## src/rtl/cnn_fifo_pkg.sv

```systemverilog
// Shared defaults and helpers for the CNN datapath FIFOs.
package cnn_fifo_pkg;
   localparam int CNN_FIFO_DATA_W = 8;
   localparam int CNN_FIFO_DEPTH  = 256;

   function automatic int cnn_clog2(input int v);
      int r;
      r = 0;
      for (int i = 0; i < 31; i++)
         if ((1 << i) < v) r = i + 1;
      return r;
   endfunction
endpackage

```

## src/rtl/fifo_dp_mem.sv

```systemverilog
// DEPTH x DATA_W simple dual-port RAM: synchronous write, read port sync or async by SYNC_RD.
module fifo_dp_mem
   import cnn_fifo_pkg::*;
#(
   parameter int DATA_W  = CNN_FIFO_DATA_W,
   parameter int DEPTH   = CNN_FIFO_DEPTH,
   parameter int ADDR_W  = cnn_clog2(DEPTH),
   parameter bit SYNC_RD = 1'b1
) (
   input  logic              w_clk,
   input  logic              reset,
   input  logic              we,
   input  logic [ADDR_W-1:0] waddr,
   input  logic [DATA_W-1:0] wdata,
   input  logic              re,
   input  logic [ADDR_W-1:0] raddr,
   output logic [DATA_W-1:0] rdata
);
   logic [DATA_W-1:0] mem_q [DEPTH];

   always_ff @(posedge w_clk)
      if (we) mem_q[waddr] <= wdata;

   generate
      if (SYNC_RD) begin : g_sync
         // Output register is reset so the read word is defined from the start.
         logic [DATA_W-1:0] rdata_q;
         always_ff @(posedge w_clk)
            if (reset)   rdata_q <= '0;
            else if (re) rdata_q <= mem_q[raddr];
         assign rdata = rdata_q;
      end else begin : g_async
         logic unused_rd;
         assign unused_rd = reset ^ re;
         assign rdata     = mem_q[raddr];
      end
   endgenerate
endmodule

```

## src/rtl/cnn_sync_fifo.sv

```systemverilog
// Parametrised single-clock FIFO with count, threshold flags and sticky error flags.
// Define CNN_FIFO_FWFT_EN for first-word-fall-through reads; default is registered read.
module cnn_sync_fifo
   import cnn_fifo_pkg::*;
#(
   parameter  int DATA_W    = CNN_FIFO_DATA_W,
   parameter  int DEPTH     = CNN_FIFO_DEPTH,
   parameter  int AF_THRESH = DEPTH - 2,
   parameter  int AE_THRESH = 2,
   localparam int ADDR_W    = cnn_clog2(DEPTH)
) (
   input  logic              w_clk,
   input  logic              reset,
   input  logic              clear,
   input  logic              wr_en,
   input  logic [DATA_W-1:0] wr_data,
   input  logic              rd_en,
   output logic [DATA_W-1:0] rd_data,
   output logic              rd_valid,
   output logic              full,
   output logic              empty,
   output logic              almost_full,
   output logic              almost_empty,
   output logic [ADDR_W:0]   count,
   output logic              overflow,
   output logic              underflow
);
   localparam logic [ADDR_W:0] DEPTH_C = (ADDR_W+1)'(DEPTH);
   localparam logic [ADDR_W:0] AF_C    = (ADDR_W+1)'(AF_THRESH);
   localparam logic [ADDR_W:0] AE_C    = (ADDR_W+1)'(AE_THRESH);

   logic [ADDR_W-1:0] wptr_q, wptr_d, rptr_q, rptr_d;
   logic [ADDR_W:0]   count_q, count_d;
   logic              ovf_q, ovf_d, unf_q, unf_d;
   logic              wr_acc, rd_acc;
   logic [DATA_W-1:0] mem_rdata;

   // Flags decode straight from the registered count; no pointer compare.
   assign full         = (count_q == DEPTH_C);
   assign empty        = (count_q == '0);
   assign almost_full  = (count_q >= AF_C);
   assign almost_empty = (count_q <= AE_C);
   assign count        = count_q;
   assign overflow     = ovf_q;
   assign underflow    = unf_q;
   assign wr_acc       = wr_en & ~full;
   assign rd_acc       = rd_en & ~empty;

   always_comb begin
      wptr_d  = wptr_q;
      rptr_d  = rptr_q;
      count_d = count_q;
      ovf_d   = ovf_q | (wr_en & full);
      unf_d   = unf_q | (rd_en & empty);
      if (wr_acc) wptr_d = wptr_q + 1'b1;
      if (rd_acc) rptr_d = rptr_q + 1'b1;
      if (wr_acc && !rd_acc)      count_d = count_q + 1'b1;
      else if (rd_acc && !wr_acc) count_d = count_q - 1'b1;
      if (clear) begin
         wptr_d  = '0;
         rptr_d  = '0;
         count_d = '0;
         ovf_d   = 1'b0;
         unf_d   = 1'b0;
      end
   end

   always_ff @(posedge w_clk) begin
      if (reset) begin
         wptr_q  <= '0;
         rptr_q  <= '0;
         count_q <= '0;
         ovf_q   <= 1'b0;
         unf_q   <= 1'b0;
      end else begin
         wptr_q  <= wptr_d;
         rptr_q  <= rptr_d;
         count_q <= count_d;
         ovf_q   <= ovf_d;
         unf_q   <= unf_d;
      end
   end

`ifdef CNN_FIFO_FWFT_EN
   localparam bit SYNC_RD = 1'b0;
   // Head word is presented combinationally; masked to zero while empty.
   assign rd_data  = empty ? '0 : mem_rdata;
   assign rd_valid = ~empty;
`else
   localparam bit SYNC_RD = 1'b1;
   logic rvalid_q, rvalid_d;

   always_comb begin
      rvalid_d = rd_acc & ~clear;
   end

   always_ff @(posedge w_clk) begin
      if (reset) rvalid_q <= 1'b0;
      else       rvalid_q <= rvalid_d;
   end

   assign rd_data  = mem_rdata;
   assign rd_valid = rvalid_q;
`endif

   // clear suppresses the memory ports so a flushed read leaves rd_data untouched.
   fifo_dp_mem #(
      .DATA_W  (DATA_W),
      .DEPTH   (DEPTH),
      .ADDR_W  (ADDR_W),
      .SYNC_RD (SYNC_RD)
   ) u_mem (
      .w_clk (w_clk),
      .reset (reset),
      .we    (wr_acc & ~clear),
      .waddr (wptr_q),
      .wdata (wr_data),
      .re    (rd_acc & ~clear),
      .raddr (rptr_q),
      .rdata (mem_rdata)
   );
endmodule

```

## config.mk

```make
export PLATFORM = asap7
export DESIGN_NAME = cnn_sync_fifo
export DESIGN_NICKNAME = d
export VERILOG_FILES = /design/src/rtl/cnn_fifo_pkg.sv /design/src/rtl/fifo_dp_mem.sv /design/src/rtl/cnn_sync_fifo.sv
export SDC_FILE = /design/constraint.sdc
export NUM_CORES = 2
export LEC_CHECK = 0
export BUFFER_PORTS_ARGS = -buffer_cell BUFx2_ASAP7_75t_R
export CAP_MARGIN = 20
export CORE_ASPECT_RATIO = 1.5
export CORE_MARGIN = 1.2
export CORE_UTILIZATION = 50
export CORNER = BC
export CTS_CLUSTER_SIZE = 30
export DETAILED_ROUTE_END_ITERATION = 8
export PLACE_DENSITY = 0.68
export SYNTH_ARGS = -nofsm -noshare
export SYNTH_HDL_FRONTEND = slang
export SYNTH_SLANG_ARGS = --single-unit
export TNS_END_PERCENT = 50
```

## constraint.sdc

```tcl
# times in ps, capacitances in fF
create_clock -name w_clk -period 540 [get_ports w_clk]
set_input_delay 135 -clock w_clk [delete_from_list [all_inputs] [get_ports w_clk]]
set_output_delay 135 -clock w_clk [all_outputs]
set_load 1 [all_outputs]
```

Word-level counts from Yosys, hierarchy flattened
Memory sizes are Yosys's and may differ from the RTL's. A register that Yosys moved wholly into a read port is not among the register bits.
Index checks and enable logic that the tools add are counted.
{ "classes": {"addsub": 4, "n_lt_le_gt_ge": 2, "n_eq_ne": 1, "mux": 4, "n_bitwise": 11, "n_reduce_logical": 7} }
{ "op_table": {"columns": ["cell", "n"], "rows": [
  ["9-bit 2-to-1 mux", 2],
  ["8-bit by 1-bit adder with 8-bit output, second input constant", 2],
  ["9-bit by 1-bit adder with 9-bit output, second input constant", 1],
  ["9-bit == test, second input constant", 1],
  ["9-bit by 8-bit greater-or-equal comparator with 1-bit output, second input constant", 1],
  ["9-bit by 2-bit less-or-equal comparator with 1-bit output, second input constant", 1],
  ["9-bit zero test", 1],
  ["9-bit by 1-bit subtractor with 9-bit output, second input constant", 1],
  ["1-bit AND", 6],
  ["1-bit NOT", 3],
  ["1-bit logical AND", 2],
  ["1-bit zero test", 2],
  ["1-bit 2-to-1 mux", 2],
  ["1-bit OR", 2],
  ["2-bit nonzero test", 1],
  ["2-bit OR reduction", 1]
]} }
{ "totals": {"register_bits": 28, "ram_bits": 2048, "in_bits": 13, "wordCells": 36, "n_memories": 1} }
{ "mem_list": {"columns": ["name", "words", "width", "rd", "rd_clocked_by_memory_dff", "wr", "line", "source"], "rows": [
  ["u_mem.mem_q", 256, 8, 1, 1, 1, "fifo_dp_mem.sv:19", "logic [DATA_W-1:0] mem_q [DEPTH];"]
]} }

Logic depth before layout (Yosys ltp)
{ "logic_depth": {"word_depth": 7, "depth_mapped": 16, "depth_no_buf": 14} }

By module
From an unflattened synthesis, not the netlist that was laid out.
{ "unflattened": {"cells_unflattened": 10937, "hier_area_um2": 1409.915} }
{ "modules_own_cells": {"columns": ["module", "instances", "cells_each", "area_per_inst_um2", "seq_area_each_um2"], "rows": [
  ["fifo_dp_mem", 1, 10744, 1385.989, 599.530],
  ["cnn_sync_fifo", 1, 193, 23.926, 8.165]
]} }

Least setup slack after synthesis
OpenSTA, ideal clock, no wires.
{ "synth_timing": {"path_kind": "input to register", "start": "input rd_en", "end": "register count_q[7] (netlist: count[7])", "t_arrival_ps": 376.0, "slack_ps": 149.0, "path_stages": 13, "n_path_buf": 1, "path_cell_list": "INVx1 -> OA211x2 -> BUFx3 -> INVx3 -> FAx1 -> INVx1 -> FAx1 -> OR3x1 -> INVx1 -> AND4x1 -> AO21x1 -> XNOR2x2 -> AND2x2"} }
{ "synth_between": {"elab_chain_len": 4, "elab_cells_between_ends": 6, "classes_between": "mux (1); bitwise (1); reduce/logical (4)"} }
{ "synth_lines": {"columns": ["item", "line", "source"], "rows": [
  ["start, declared", "cnn_sync_fifo.sv:17", "input logic rd_en,"],
  ["1-bit AND *", "cnn_sync_fifo.sv:47", "assign rd_acc = rd_en & ~empty;"],
  ["1-bit zero test", "cnn_sync_fifo.sv:57", "if (wr_acc && !rd_acc) count_d = count_q + 1'b1;"],
  ["1-bit logical AND", "cnn_sync_fifo.sv:57", null],
  ["9-bit 2-to-1 mux / 2-bit nonzero test (equally long branches)", null, null],
  ["end signal, assigned", "cnn_sync_fifo.sv:78", "count_q <= count_d;"],
  ["end, declared", "cnn_sync_fifo.sv:33", "logic [ADDR_W:0] count_q, count_d;"]
]} }
Every way passes the cells marked *; elsewhere a longest branch is shown, timed or not.
A chain may end at the register's enable or synchronous reset.

==> key figures <==
Floorplan
  – Die footprint: 3140 sq um
  – Starting Density: ~50%
  – Die Y: between 60 and 70 microns
  – Core area: 2850 sq um
  – Site row count: about 240
  – Die X-Extent: 46.1 microns
  – Boundary Pins: 37

Clocking
  – CTS resizes: 0
  – Clk pin slew, worst setup/hold paths: a little under 20 ps
  – Worst-Skew Late Latency: about 94 ps
  – CTS buffer count: 97
  – Hold_buf cts: 0
  – CTS tree: built
  – Deepest clock path buffer count: 3
  – Post-CTS setup buffers: 0
  – H-Tree Depth: 3
  – Sink Count: 2084
  – Clk root buf: BUFx16f

Global route
  – GRT Max-Usage Layer: M2
  – Total grt overflow: 0
  – Pin count of the biggest net entering global routing: 117
  – Number of global-route vias before repair: ~82000
  – GR Layer Usage M4: around 2.0%
  – Global Route M3 Usage: a little over a quarter
  – Grt M2 use: 27.8%
  – First-pass GRT wire length: slightly below 50000 microns
  – Total Routing Usage GR: 12.2%

STA
  – Period minus WS final: about 430 ps
  – Hold slack: 45.0 ps
  – Final Setup Violations: 0
  – FMAX: 2320 MHz
  – Setup Total Neg Slack: 0 ps
  – Actual slew at the worst max-slew pin: 277 ps
  – RSZ-0062 raised after global routing: false
  – Worst setup margin: around 110 ps
  – Slew headroom: 13.6%
  – Final period util: between 70% and 80%
  – Final hold viol count: 0
  – Slew Viols, Final: 0
  – Post-Route Skew: roughly 16 ps

Worst setup path
  – Critical path type: reg2reg
  – Crit path max fanout: 42
  – Setup crit start kind: flip-flop
  – CP Capture Type: flip-flop
  – Req. time, crit path: approximately 630 ps
  – Worst EP arrival: between 500 and 600 ps

Placed design
  – Buffers on Ports: 36
  – Detail Placement HPWL: roughly 21000 microns
  – Pre-CTS setup slack: 109 ps
  – Post-DP Area: around 1400 sq um
  – GP Congestion: a little over 0.6

Synthesis
  – Yosys reg bits: between 2000 and 2500
  – Syn Inst Count: about 11000
  – Syn avg cell area: between 0.1 and 0.15 sq um
  – Synth warn: 1
  – Synth cell types: 32
  – Seq/Total Area, Yosys: a little over two fifths
  – Synthesized Nets: ~11000
  – Cell Area, Synth: 1430 sq um

Detailed routing
  – DR vias/cell: between 8 and 9
  – TritonRoute pass-1 iters: 6
  – Detailed Route WL: about 33000 microns
  – WL per Instance: between 2 and 3 microns
  – Vias: around 94000
  – DRC: 0
  – Initial DRC Count: around 2500
  – Routed Antenna Nets: 0

Status
  – Outcome: completed

Power and ir drop
  – Clock power frac: about 44%
  – VDD IR max: between 8 and 9 mV
  – Switch Pwr: approximately 2.6 mW
  – Cell Pwr Density: just over 8000 nW/um^2
  – Int Pwr: between 9 and 10 mW
  – Sequential Power Share: 49.2%
  – Static leakage: ~1000 nW
  – Switching share of power: between 20% and 30%
  – Comb power frac: roughly 6.7%

Final layout
  – Layout Nets: 10800
  – Final instance area: around 1500 sq um
  – Fill cell count: roughly 14000
  – Area Overhead vs Synth: 1.50%
  – N_diodes: 0
  – Share of cells above drive strength 1: roughly 16%

Job
  – Max-cap violations: 0

Hold path
  – Hold Crit Class: reg2reg
==> through the flow <==
stage	total power, mW	cells	util (%)
floorplan	6.76	11400	-
global placement	6.86	11200	48.9
detailed placement	6.86	11200	48.9
CTS	11.9	11400	51.0
global route	12.1	11400	51.0
finish	11.9	11400	51.0
==> Yosys cell counts (all sizes together) <==
cell | n | area, sq um
BUF | 983 | 77.9
AO221 | 258 | 37.6
NAND3 | 2 | 0.321
AOI21 | 3 | 0.350
NOR2 | 2442 | 214
AOI221 | 1 | 0.204
AND2 | 264 | 31.3
OA211 | 525 | 61.2
AO32 | 1 | 0.117
AND4 | 22 | 2.25
DFFHQN | 2084 | 608
OA33 | 32 | 4.67
OR3 | 22 | 1.92
OR2 | 6 | 0.525
OR5 | 3 | 0.350
INV | 1073 | 47.0
OA221 | 128 | 29.9
NAND2 | 605 | 52.9
FA | 2 | 0.408
AO21 | 2504 | 219
OR4 | 6 | 0.627
XNOR2 | 7 | 1.12
OAI21 | 3 | 0.350
AND3 | 105 | 9.19
OA21 | 329 | 33.6
==> sequential cells by signal (all words and copies together), names as in the netlist <==
signal	flops
count	9
u_mem.rdata	8
rd_valid	1
wptr_q	8
underflow	1
u_mem.mem_q	2048
rptr_q	8
overflow	1
==> metal layers <==
metal,share of wire [%],wire length (microns)
M7,0.066,22
M5,2.6,874
M4,9.6,3200
M2,36,11900
M3,52,17300
M6,0.0060,2
==> critical path, stage by stage, from the launching register on <==
cell and delay (ps):
DFFHQNx3 72, INVx4 28, AND2x2 69, BUFx3 49, AO221x1 30, OA221x2 32
OA33x2 38, AND3x1 17, OR3x1 20
==> cell usage in the layout (no fill, tap or decap), drive strengths merged, types with 3 or more instances in the layout <==
cell type  Yosys  routed
AO221        258     258
OAI21          3       3
XNOR2          7       7
NAND2        605     605
AND2         264     264
NOR2        2442    2442
OR2            6       6
AND3         105     105
OR3           22      22
OA33          32      32
OA221        128     128
INV         1073    1100
BUF          983     366
AOI21          3       3
OR5            3       3
OA211        525     525
OA21         329     329
AND4          22      22
AO21        2504    2504
OR4            6       6
DFFHQN      2084    2084
==> power groups by stage <==
stage	combinational [mW]	sequential, mW	clock [mW]
2_1_floorplan	0.697	6.06	0
3_3_place_gp	0.785	6.07	0
3_5_place_dp	0.793	6.07	0
4_1_cts	0.795	5.86	5.27
5_1_grt	0.833	5.84	5.41
6_report	0.802	5.85	5.24
==> worst paths after layout <==
kind,startpoint,to,slack [ps],cells past startpoint
setup / recovery,rptr_q[1]$_SDFFE_PP0P_,u_mem.rdata[4]$_SDFFE_PP0P_,110,8
hold / removal,u_mem.mem_q[121][1]$_DFFE_PP_,u_mem.mem_q[121][1]$_DFFE_PP_,45,2
setup reg to reg,rptr_q[1]$_SDFFE_PP0P_,u_mem.rdata[4]$_SDFFE_PP0P_,110,8
hold reg to reg,u_mem.mem_q[121][1]$_DFFE_PP_,u_mem.mem_q[121][1]$_DFFE_PP_,45,2
==> cells by family (layout without fill, tap and decap cells) <==
logic type | after synthesis | after routing | share of synthesized area [%]
flops | 2084 | 2084 | 42.4
fa+ha+maj | 2 | 2 | 0.0285
buf+inv | 2056 | 1467 | 8.71
compound gates | 3784 | 3784 | 27.0
simple gates | 3477 | 3477 | 21.8
xor+xnor | 7 | 7 | 0.0783
==> area by class of cell <==
type                            instances  area [sq um]  area share [%]
Inverter                             1073          47.1            3.23
Sequential cell                      2084           608            41.8
Timing Repair Buffer                  215          22.8            1.56
Multi-Input combinational cell       7270           702            48.2
Tap cell                              606          17.7            1.21
Clock buffer                          151          55.9            3.84
Clock inverter                         28          2.65           0.182
No activity file was read; power rests on OpenSTA's default activity.
